**config.mk**
```make
export PLATFORM = ihp-sg13g2
export DESIGN_NAME = pwm_fader_flat
export DESIGN_NICKNAME = d
export VERILOG_FILES = /design/src/rtl/pwm_fader_if.sv /design/src/rtl/pwm_fader.sv /design/src/flat_wrapper.sv
export SDC_FILE = /design/constraint.sdc
export NUM_CORES = 1
export LEC_CHECK = 0
export BUFFER_PORTS_ARGS = -buffer_cell sg13g2_buf_2
export CAP_MARGIN = 20
export CORE_UTILIZATION = 45
export DETAILED_ROUTE_END_ITERATION = 16
export PLACE_DENSITY = 0.63
export SYNTH_ARGS = -nofsm -noshare
export SYNTH_HDL_FRONTEND = slang
export SYNTH_SLANG_ARGS = --single-unit
```
**constraint.sdc**
```tcl
create_clock -name clk -period 2.4 [get_ports clk]
set_input_delay 0.12 -clock clk [delete_from_list [all_inputs] [get_ports clk]]
set_output_delay 0.12 -clock clk [all_outputs]
set_load 0.01 [all_outputs]
```
**src/rtl/pwm_fader_if.sv**
```systemverilog
// pwm_fader_if: target-write port of the RGB level fader.
// The master side (software or encoder logic) drives a channel
// select and a target level; the fader answers with cfg_ready.
interface pwm_fader_if #(
    parameter int WIDTH = 8
);
    logic             cfg_valid;
    logic             cfg_ready;
    logic [1:0]       cfg_chan;
    logic [WIDTH-1:0] cfg_target;

    modport master (
        output cfg_valid,
        output cfg_chan,
        output cfg_target,
        input  cfg_ready
    );

    modport slave (
        input  cfg_valid,
        input  cfg_chan,
        input  cfg_target,
        output cfg_ready
    );
endinterface

```
**src/rtl/pwm_fader.sv**
```systemverilog
// pwm_fader: walks the R, G and B PWM levels one LSB at a time toward
// per-channel targets, paced by a programmable prescaler, so colour
// changes ramp smoothly.
// Optional feature macro PWM_FADER_BROADCAST_EN: when defined, a write
// to channel 3 loads all three targets at once; when undefined such a
// write changes nothing and pulses cfg_err for one cycle.
module pwm_fader #(
    parameter int WIDTH     = 8,
    parameter int DIV_WIDTH = 16
) (
    input  logic                 clk,
    input  logic                 reset,
    pwm_fader_if.slave           cfg,
    input  logic [DIV_WIDTH-1:0] step_div,
    output logic [WIDTH-1:0]     level_r,
    output logic [WIDTH-1:0]     level_g,
    output logic [WIDTH-1:0]     level_b,
    output logic [2:0]           busy,
    output logic [2:0]           done,
    output logic                 cfg_err
);

    // Per-channel ramp direction, derived from level vs target each cycle
    typedef enum logic [1:0] {
        IDLE,
        UP,
        DOWN
    } dir_t;

    logic [DIV_WIDTH-1:0] cnt_q;
    logic [DIV_WIDTH-1:0] cnt_d;
    logic                 tick;
    logic                 accept;

    logic [WIDTH-1:0]     level_q  [3];
    logic [WIDTH-1:0]     level_d  [3];
    logic [WIDTH-1:0]     target_q [3];
    logic [WIDTH-1:0]     target_d [3];
    dir_t                 dir      [3];

    logic [2:0]           busy_q;
    logic [2:0]           busy_d;
    logic [2:0]           done_q;
    logic [2:0]           done_d;

    // No backpressure: the port is ready whenever we are out of reset
    assign cfg.cfg_ready = !reset;
    assign accept        = cfg.cfg_valid && !reset;

    // Prescaler: tick when the count reaches step_div, so a lowered
    // step_div that is already passed still ticks on the next cycle
    always_comb begin
        tick  = (cnt_q >= step_div);
        cnt_d = tick ? '0 : cnt_q + 1'b1;
    end

    // Target registers take a write on the edge it is accepted
    always_comb begin
        for (int n = 0; n < 3; n++) begin
            target_d[n] = target_q[n];
        end
        if (accept) begin
            for (int n = 0; n < 3; n++) begin
                if (cfg.cfg_chan == 2'(n)) begin
                    target_d[n] = cfg.cfg_target;
                end
            end
`ifdef PWM_FADER_BROADCAST_EN
            if (cfg.cfg_chan == 2'd3) begin
                for (int n = 0; n < 3; n++) begin
                    target_d[n] = cfg.cfg_target;
                end
            end
`endif
        end
    end

    // Step each channel toward its old target on a tick; since a step is
    // a single LSB toward the target it always lands on it and never wraps
    always_comb begin
        for (int n = 0; n < 3; n++) begin
            level_d[n] = level_q[n];
            if (level_q[n] == target_q[n]) begin
                dir[n] = IDLE;
            end else if (level_q[n] < target_q[n]) begin
                dir[n] = UP;
            end else begin
                dir[n] = DOWN;
            end
            if (tick) begin
                case (dir[n])
                    UP:      level_d[n] = level_q[n] + 1'b1;
                    DOWN:    level_d[n] = level_q[n] - 1'b1;
                    default: level_d[n] = level_q[n];
                endcase
            end
            done_d[n] = tick && (dir[n] != IDLE) && (level_d[n] == target_d[n]);
            busy_d[n] = (level_d[n] != target_d[n]);
        end
    end

    // State register for prescaler, levels, targets and status flags
    always_ff @(posedge clk) begin
        if (reset) begin
            cnt_q  <= '0;
            busy_q <= '0;
            done_q <= '0;
            for (int n = 0; n < 3; n++) begin
                level_q[n]  <= '0;
                target_q[n] <= '0;
            end
        end else begin
            cnt_q  <= cnt_d;
            busy_q <= busy_d;
            done_q <= done_d;
            for (int n = 0; n < 3; n++) begin
                level_q[n]  <= level_d[n];
                target_q[n] <= target_d[n];
            end
        end
    end

`ifdef PWM_FADER_BROADCAST_EN
    assign cfg_err = 1'b0;
`else
    logic err_q;

    // Flag a write to the unimplemented broadcast channel for one cycle
    always_ff @(posedge clk) begin
        if (reset) begin
            err_q <= 1'b0;
        end else begin
            err_q <= accept && (cfg.cfg_chan == 2'd3);
        end
    end

    assign cfg_err = err_q;
`endif

    assign level_r = level_q[0];
    assign level_g = level_q[1];
    assign level_b = level_q[2];
    assign busy    = busy_q;
    assign done    = done_q;

endmodule

```
**src/flat_wrapper.sv**
```systemverilog
// flat-port wrapper written by rule: the top's interface ports become plain ports
module pwm_fader_flat 
#(
    parameter int WIDTH     = 8,
    parameter int DIV_WIDTH = 16
)
  (clk, reset, step_div, level_r, level_g, level_b, busy, done, cfg_err, cfg_cfg_valid, cfg_cfg_chan, cfg_cfg_target, cfg_cfg_ready);
  pwm_fader_if #(.WIDTH(WIDTH)) cfg_i ();
  input  logic clk;
  input  logic reset;
  input  logic [DIV_WIDTH-1:0] step_div;
  output logic [WIDTH-1:0] level_r;
  output logic [WIDTH-1:0] level_g;
  output logic [WIDTH-1:0] level_b;
  output logic [2:0] busy;
  output logic [2:0] done;
  output logic cfg_err;
  input wire logic [$bits(cfg_i.cfg_valid)-1:0] cfg_cfg_valid;
  input wire logic [$bits(cfg_i.cfg_chan)-1:0] cfg_cfg_chan;
  input wire logic [$bits(cfg_i.cfg_target)-1:0] cfg_cfg_target;
  output wire logic [$bits(cfg_i.cfg_ready)-1:0] cfg_cfg_ready;
  assign cfg_i.cfg_valid = cfg_cfg_valid;
  assign cfg_i.cfg_chan = cfg_cfg_chan;
  assign cfg_i.cfg_target = cfg_cfg_target;
  assign cfg_cfg_ready = cfg_i.cfg_ready;
  pwm_fader #(.WIDTH(WIDTH), .DIV_WIDTH(DIV_WIDTH)) u_core (.clk(clk), .reset(reset), .cfg(cfg_i), .step_div(step_div), .level_r(level_r), .level_g(level_g), .level_b(level_b), .busy(busy), .done(done), .cfg_err(cfg_err));
endmodule
```
==> impl_metrics.py, run 1 <==
metrics = {
    "yosys": {
        "netlist.area_leader.share_pct": 36.7,
        "synth.avg_cell_area_um2": 14.6,
        "yosys_warnings": 3,
        "postSynthRegisterBits": 71,
        "synth_cell_types": 35,
        "synth_area_mm2": 0.00947,
        "synth_top_cell_by_area": "dfrbpq_1",
        "ys_seq_area_share_pct": 36.7,
        "synthTopCellsByArea": "dfrbpq_1 37%, xnor2_1 9.8%, nor2_1 5.7%",
        "ys_dominant_reg_cell": "dfrbpq_1",
        "syn_inst": 650,
    },
    "cts": {
        "clock_latency_ps": 300,
        "htree_levels": 4,
        "root_buffer": "buf_8",
        "clk_transition_reported_paths_ps": 30,
        "cts_tree": "built",
        "cts_buffers": 17,
        "clock_sinks": 71,
        "clockBufferDepth": 2,
    },
    "timing": {
        "period_minus_slack_ps": 2220,
        "slew_violations": 0,
        "period_share_pct": 92.3,
        "finalHoldViolCount": 0,
        "setup_viol": 0,
        "max_freq_ghz": 0.451,
        "relSlewSlack_pct": 85.2,
        "fanout_violations": 1,
        "worst_slew_pin_slew_ps": 372,
        "fin_worst_skew_ps": 12.6,
        "fin_setup_tns_ps": 0,
        "timing.final.ws_setup_ps": 184,
        "rsz0062_at_grt": "false",
    },
    "die": {
        "dieWidth_um": 180,
        "io_pins": 61,
        "core.rowCount": 38,
        "die_h_um": 180,
        "nWellTaps": 0,
        "dieArea_mm2": 0.0324,
        "core-area_mm2": 0.0208,
        "start_util_pct": 45.6,
    },
    "grt": {
        "grt_overflow": 0,
        "track_usage_pct": 8.06,
        "grt_pass1_wl_um": 30400,
        "grt_max_degree": 17,
        "grt_pass1_vias": 4755,
        "antenna_found_initial": 0,
    },
    "drt": {
        "wl_metal4_um": 932,
        "drt-pass1-iter-count": 5,
        "drc": 0,
        "routedWlPerCell_um": 23.7,
        "drt_iter0_drc": 349,
        "drtAntennaViolNets": 0,
        "wirelength_um": 19000,
        "dr_wl_metal3_um": 7900,
        "vias": 4826,
        "wl_metal2_um": 10200,
        "viasPerCell": 6.02,
    },
    "critical_path": {
        "path_cells": "xnor2_1 > nand4_1 > a221oi_1 > nor4_2 > nor3_1 > a21oi_1 > a221oi_1 > xnor2_1 > nor4_2 > and4_1",
        "critPathMaxStageDelay_ps": 280,
        "end_kind": "register",
        "crit_fanout": 7,
        "cpMaxStageDelayCell": "nor3_1",
        "path_class": "reg -> reg",
        "start_kind": "register",
        "critPathArrivalTime_ps": 2400,
        "cp.required_ps": 2580,
    },
    "power_and_ir_drop": {
        "ir_drop_mv": 15.9,
        "power.total_mw": 3.33,
        "cellPowerDensity_mw_per_mm2": 296,
        "p_leak_nw": 646,
    },
    "status": {
        "status": "complete, but fails checks",
        "violations": "fanout limit",
    },
    "final_layout": {
        "seqCellArea_mm2": 0.00348,
        "multi_input_area_mm2": 0.00540,
        "nFillCells": 1208,
        "layout_commonest_cell": "nor2_1",
        "fin_util_pct": 54.1,
        "final_cell_mix": "75 x nor2_1, 71 x dfrbpq_1, 71 x tiehi",
        "diodes": 0,
        "drive_gt1_share_pct": 11.2,
        "areaGrowthSynthToFinish_pct": 18.6,
        "fin_nets": 824,
    },
    "placement": {
        "numPortBuffers": 60,
        "place_ws_ps": 128,
        "place.gp.congestion": 0.515,
        "hpwl_um": 15300,
    },
    "min_path": {
        "min_path_type": "in -> reg",
    },
    "flow_run": {
        "max-cap-violations": 0,
    },
}
power by group:
group          internal, mW  total (mW)  switching, mW
clock network          1.01        1.44          0.429
registers              1.63        1.64         0.0109
logic                 0.103       0.253          0.151
total                  2.74        3.33          0.591
cells by family (layout without fill, tap and decap cells):
| family | after synthesis | count (layout) | synth area share, % |
|---|---|---|---|
| and+or+nand+nor | 284 | 284 | 28.1 |
| AOI/OAI and AO/OA | 112 | 112 | 12.5 |
| xor gates and xnor gates | 83 | 83 | 12.7 |
| buffers and inverters | 80 | 162 | 6.19 |
| DFF | 71 | 71 | 36.7 |
| muxes | 19 | 19 | 3.64 |
| other | 1 | 71 | 0.0767 |
cell type report:
type / count / share of cell area (%)
flip-flops and latches: 71 / 31.0
repair buffers: 96 / 7.32
tie cells: 71 / 4.59
clock buffers: 17 / 6.67
multi-input cells: 498 / 48.1
clock inverters: 9 / 0.436
inverters: 40 / 1.94
per-layer routing:
layer   up-vias  GRT usage [%]  part of all wire [%]
Metal4        2          0.468                   4.9
Metal2     2169           21.2                    53
Metal1     2503              -                     -
Metal5        -              0                 0.042
Metal3      152           11.7                    42
synthesized netlist by cell type, types with 11 or more instances:
master and number:
nor2_1 75, dfrbpq_1 71, xnor2_1 64, inv_1 40, o21ai_1 39, and2_1 37
a21oi_1 33, nand2_1 30, nand2b_1 25, buf_1 24, a221oi_1 22, nor2b_1 22
mux2_1 19, xor2_1 19, nand3_1 14, nor3_1 13, buf_2 12, nand4_1 11
worst paths after layout:
check                              from              end  slack [ps]  cells past startpoint
setup / recovery  u_core.level_q[0][20]   u_core.done[2]         180                     10
hold / removal          cfg_cfg_chan[1]   u_core.cfg_err          20                      2
setup reg to reg  u_core.level_q[0][20]   u_core.done[2]         180                     10
hold reg to reg         u_core.cnt_q[0]  u_core.cnt_q[0]         340                      1
stage by stage:
step / hold slack, ps / instances / area [µm²]
2_1_floorplan: 210 / 720 / 9980
3_3_place_gp: 310 / 772 / 10400
3_5_place_dp: 324 / 772 / 10400
4_1_cts: 12.0 / 798 / 11200
5_1_grt: 10.9 / 802 / 11200
6_report: 24.9 / 802 / 11200
registers in the layout, summed over array words and instances, names as in the netlist:
register / flops
u_core.busy: 3
u_core.cfg_err: 1
u_core.cnt_q: 16
u_core.done: 3
u_core.level_q: 24
u_core.target_q: 24
critical path: cells and delay by family (launching register included):
family,cells,cell delay [ps]
XOR/XNOR,2,270
AO/OA/AOI/OAI,3,600
AND/OR/NAND/NOR,5,980
flip-flops,1,260
repair_timing:
action,in CTS,in global routing
hold buffers,0,1
setup buffers,0,3
setup endpoints to repair,0,3
gates resized for setup,0,1
endpoints found under the hold margin,0,1
(Power assumes the default switching activity.)
==> inputs of run 2 (changes only) <==
--- a/config.mk
+++ b/config.mk
@@ -6,5 +6,5 @@
 export NUM_CORES = 1
 export LEC_CHECK = 0
-export BUFFER_PORTS_ARGS = -buffer_cell sg13g2_buf_2
+export BUFFER_PORTS_ARGS = -buffer_cell sg13g2_buf_4
 export CAP_MARGIN = 20
 export CORE_UTILIZATION = 45
==> constraint.sdc (replaced) <==
create_clock -name clk -period 2.4 [get_ports clk]
set_input_delay 0.36 -clock clk [delete_from_list [all_inputs] [get_ports clk]]
set_output_delay 0.36 -clock clk [all_outputs]
set_load 0.01 [all_outputs]
==> impl_metrics.py, run 2 (synthesis results as in run 1) <==
metrics = {
    "status": {
        "status": "complete, but fails checks",
        "violations": "fanout limit",
    },
    "timing": {
        "period_share_pct": 90.2,
        "rsz0062_at_grt": "false",
        "setup_viol": 0,
        "finalHoldViolCount": 0,
        "period_minus_slack_ps": 2160,
        "relSlewSlack_pct": 80.2,
        "slew_violations": 0,
        "fin_setup_tns_ps": 0,
        "worst_slew_pin_slew_ps": 496,
        "fanout_violations": 1,
        "fin_worst_skew_ps": 12.4,
        "max_freq_ghz": 0.462,
    },
    "placement": {
        "numPortBuffers": 60,
        "place.gp.congestion": 0.519,
        "place_inst": 775,
        "post_dp_cell_area_mm2": 0.0108,
        "hpwl_um": 15000,
    },
    "cts": {
        "htree_levels": 4,
        "cts_buffers": 17,
        "clk_transition_reported_paths_ps": 30,
        "clock_sinks": 71,
        "clockBufferDepth": 2,
        "clock_latency_ps": 300,
        "post-cts-setup-buffers": 0,
        "cts.hold.buffers_added": 0,
        "root_buffer": "buf_8",
        "postCtsResizedCells": 0,
        "cts_tree": "built",
    },
    "final_layout": {
        "fin_nets": 823,
        "seqCellArea_mm2": 0.00348,
        "nFillCells": 1196,
        "drive_gt1_share_pct": 11.2,
        "fin_util_pct": 55.6,
        "largestRegisters": "u_core.level_q: 24 flops, u_core.target_q: 24 flops, u_core.cnt_q: 16 flops",
        "layout_commonest_cell": "nor2_1",
        "design_area_mm2": 0.0115,
        "final_cell_mix": "75 x nor2_1, 71 x dfrbpq_1, 71 x tiehi",
        "diodes": 0,
        "multi_input_area_mm2": 0.00540,
        "areaGrowthSynthToFinish_pct": 22.0,
        "instances_no_fill": 801,
    },
    "drt": {
        "wirelength_um": 18600,
        "drt_iter0_drc": 262,
        "vias": 4645,
        "routedWlPerCell_um": 23.2,
        "viasPerCell": 5.80,
        "drt-pass1-iter-count": 4,
        "drtAntennaViolNets": 0,
        "drc": 0,
    },
    "critical_path": {
        "path_class": "reg -> reg",
        "critPathArrivalTime_ps": 2340,
        "path_buf_inv": 0,
        "critPathMaxStageDelay_ps": 310,
        "path_cells": "xnor2_1 > nand4_1 > nor2_2 > nor3_1 > a22oi_1 > a21oi_1 > xnor2_1 > xor2_1 > nor4_1 > and4_1",
        "end_kind": "register",
        "crit_family": "simple AND/OR/NAND/NOR gates",
        "crit_fanout": 8,
        "crit_top_cell": "xnor2_1",
        "start_kind": "register",
        "cp.required_ps": 2570,
        "cpMaxStageDelayCell": "a22oi_1",
    },
    "power_and_ir_drop": {
        "p_leak_nw": 635,
        "cellPowerDensity_mw_per_mm2": 290,
        "power.total_mw": 3.34,
        "ir_drop_mv": 4.95,
    },
    "grt": {
        "antenna_found_initial": 0,
        "grt_overflow": 0,
        "grt_pass1_wl_um": 30900,
        "grt_pass1_vias": 4869,
        "grt_max_degree": 17,
        "track_usage_pct": 8.08,
    },
    "flow_run": {
        "max-cap-violations": 0,
    },
    "die": {
        "die_h_um": 180,
        "dieWidth_um": 180,
        "nWellTaps": 0,
        "dieArea_mm2": 0.0324,
        "start_util_pct": 45.6,
        "io_pins": 61,
        "core-area_mm2": 0.0208,
        "core.rowCount": 38,
    },
    "min_path": {
        "min_path_type": "in -> reg",
    },
}
==> run 2: cell count changes in the layout (fill, tap and decap cells not counted) <==
cell,change
buf_8,+1
buf_4,+59
dlygate4sd3_1,-1
a21oi_2,-1
buf_1,-1
a21oi_1,+1
buf_2,-59
==> run 2: power by group <==
group	switching [mW]	internal [mW]
Clock	0.424	1.01
Sequential	0.00998	1.63
Combinational	0.154	0.120
==> run 2: cell type report <==
class                      instances  share of cell area (%)
multi-input combinational        498                    46.7
sequential                        71                    30.1
timing repair buffer              95                    9.90
clock buffer                      17                    6.49
tie                               71                    4.46
inverter                          40                    1.89
clock inverter                     9                   0.424
==> run 2: final timing paths <==
kind                         from  slack [ps]                    end  depth (start not counted)
max          u_core.level_q[0][4]         240         u_core.done[0]                         10
min                         reset         240  u_core.level_q[0][16]                          2
max reg2reg  u_core.level_q[0][4]         240         u_core.done[0]                         10
min reg2reg       u_core.cnt_q[0]         330        u_core.cnt_q[0]                          1
==> run 2: layer usage <==
layer,GRT usage (%),routed length [µm]
Metal2,20.6,10000
Metal3,12.7,8220
Metal4,0,383
Metal5,0,0
==> run 2: worst reg2reg max path, stage delays in order (launching register included) <==
cell	delay [ps]
dfrbpq_1	270
xnor2_1	130
nand4_1	260
nor2_2	220
nor3_1	70
a22oi_1	310
a21oi_1	110
xnor2_1	150
xor2_1	130
nor4_1	190
and4_1	200
==> run 2: stage by stage <==
stage	hold WS (ps)	setup slack [ps]
floorplan	283	429
global placement	311	215
detailed placement	320	158
CTS	222	245
global route	228	53.0
finish	235	236
==> inputs of run 3 (changes only) <==
Settings changed: BUFFER_PORTS_ARGS -buffer_cell sg13g2_buf_4 to unset, DONT_BUFFER_PORTS set to 1, PLACE_DENSITY 0.63 to 0.6.
==> impl_metrics.py, run 3 (synthesis results as in run 1) <==
metrics = {
    "timing": {
        "setup_viol": 0,
        "finalHoldViolCount": 0,
        "fin_worst_skew_ps": 3.26,
        "fin_setup_tns_ps": 0,
        "period_share_pct": 90.1,
        "max_freq_ghz": 0.463,
        "slew_violations": 0,
        "period_minus_slack_ps": 2160,
        "rsz0062_at_grt": "false",
        "hold_ws_ps": 124,
        "fanout_violations": 1,
        "timing.final.ws_setup_ps": 238,
        "worst_slew_pin_slew_ps": 433,
        "relSlewSlack_pct": 82.7,
    },
    "grt": {
        "track_usage_pct": 7.82,
        "grt_pass1_wl_um": 29300,
        "grt_pass1_vias": 4572,
        "grt_max_degree": 32,
        "antenna_found_initial": 0,
        "grt_overflow": 0,
    },
    "cts": {
        "clock_latency_ps": 290,
        "clk_transition_reported_paths_ps": 30,
        "clock_sinks": 71,
        "cts_tree": "built",
        "clockBufferDepth": 2,
        "htree_levels": 4,
        "cts.hold.buffers_added": 0,
        "cts_buffers": 17,
        "root_buffer": "buf_8",
    },
    "die": {
        "core.rowCount": 38,
        "io_pins": 61,
        "dieArea_mm2": 0.0324,
        "die_h_um": 180,
        "core-area_mm2": 0.0208,
        "nWellTaps": 0,
        "dieWidth_um": 180,
        "start_util_pct": 45.6,
    },
    "status": {
        "status": "complete, but fails checks",
        "violations": "fanout limit",
    },
    "critical_path": {
        "crit_fanout": 8,
        "cp.required_ps": 2570,
        "critPathMaxStageDelay_ps": 300,
        "cpMaxStageDelayCell": "dfrbpq_1",
        "critPathArrivalTime_ps": 2330,
        "crit_family": "simple AND/OR/NAND/NOR gates",
        "start_kind": "register",
        "path_class": "reg -> reg",
        "path_cells": "xnor2_1 > nand4_1 > nor2_2 > nor3_1 > a22oi_1 > buf_1 > a21oi_1 > xnor2_1 > xnor2_1 > nor3_1 > and4_1",
        "end_kind": "register",
        "path_buf_inv": 1,
        "crit_top_cell": "xnor2_1",
    },
    "power_and_ir_drop": {
        "ir_drop_mv": 3.93,
        "p_leak_nw": 672,
        "cellPowerDensity_mw_per_mm2": 307,
    },
    "placement": {
        "place.gp.congestion": 0.504,
        "numPortBuffers": 0,
        "place_ws_ps": 103,
        "hpwl_um": 14700,
    },
    "final_layout": {
        "layout_commonest_cell": "nor2_1",
        "multi_input_area_mm2": 0.00540,
        "diodes": 0,
        "fin_nets": 773,
        "seqCellArea_mm2": 0.00348,
        "areaGrowthSynthToFinish_pct": 13.5,
        "drive_gt1_share_pct": 4.26,
        "largestRegisters": "u_core.level_q: 24 flops, u_core.target_q: 24 flops, u_core.cnt_q: 16 flops",
        "final_cell_mix": "75 x nor2_1, 71 x dfrbpq_1, 71 x tiehi",
        "nFillCells": 1220,
    },
    "min_path": {
        "min_path_type": "in -> reg",
    },
    "drt": {
        "viasPerCell": 6.09,
        "vias": 4575,
        "wirelength_um": 18400,
        "drc": 0,
        "drt-pass1-iter-count": 4,
        "drt_iter0_drc": 250,
        "routedWlPerCell_um": 24.6,
        "drtAntennaViolNets": 0,
    },
    "flow_run": {
        "max-cap-violations": 0,
    },
}
[run 3: changes by cell type in the layout (fill, tap and decap cells not counted), sizes merged]
cell / delta
buf: -50
[run 3: path summary, 6_finish.rpt]
check / startpoint / end / slack, ps / depth (start not counted)
min reg2reg: u_core.cnt_q[0] / u_core.cnt_q[0] / 320 / 1
min: reset / u_core.level_q[0][19] / 120 / 1
max reg2reg: u_core.level_q[0][4] / u_core.done[0] / 240 / 11
max: u_core.level_q[0][4] / u_core.done[0] / 240 / 11
[run 3: timing repair]
| action | 4_1_cts | 5_1_grt |
|---|---|---|
| resized for setup | 0 | 0 |
| setup buffers | 0 | 10 |
| setup endpoints to repair | 0 | 3 |
[run 3: power by group]
part | internal, mW | switching (mW)
clock | 1.01 | 0.422
sequential | 1.63 | 0.0119
combinational | 0.0915 | 0.133
total | 2.73 | 0.567
[run 3: cell type report]
type                       count  share of cell area (%)
clock buffer                  17                    6.97
clock inverter                 9                   0.456
multi-input combinational    498                    50.2
inverter                      40                    2.03
tie                           71                    4.80
timing repair buffer          45                    3.16
sequential                    71                    32.4
[run 3: metal layers]
layer | part of all wire (%) | GRT usage (%) | routed length, µm | vias up
Metal4 | 5.1 | 0.344 | 942 | 3
Metal1 | - | - | - | 2399
Metal2 | 50 | 19.1 | 9140 | 2047
Metal3 | 45 | 12.6 | 8340 | 126
Metal5 | 0.065 | 0 | 12 | -
[run 3: per-stage QoR]
step | std cells | utilization (%) | instance area (µm²) | total power [mW]
after floorplan | 720 | - | 9980 | 1.83
after global placement | 715 | 47.5 | 9860 | 1.87
after detailed placement | 715 | 47.5 | 9860 | 1.87
after CTS | 741 | 51.4 | 10700 | 3.32
after global routing | 751 | 51.8 | 10700 | 3.41
final | 751 | 51.8 | 10700 | 3.29
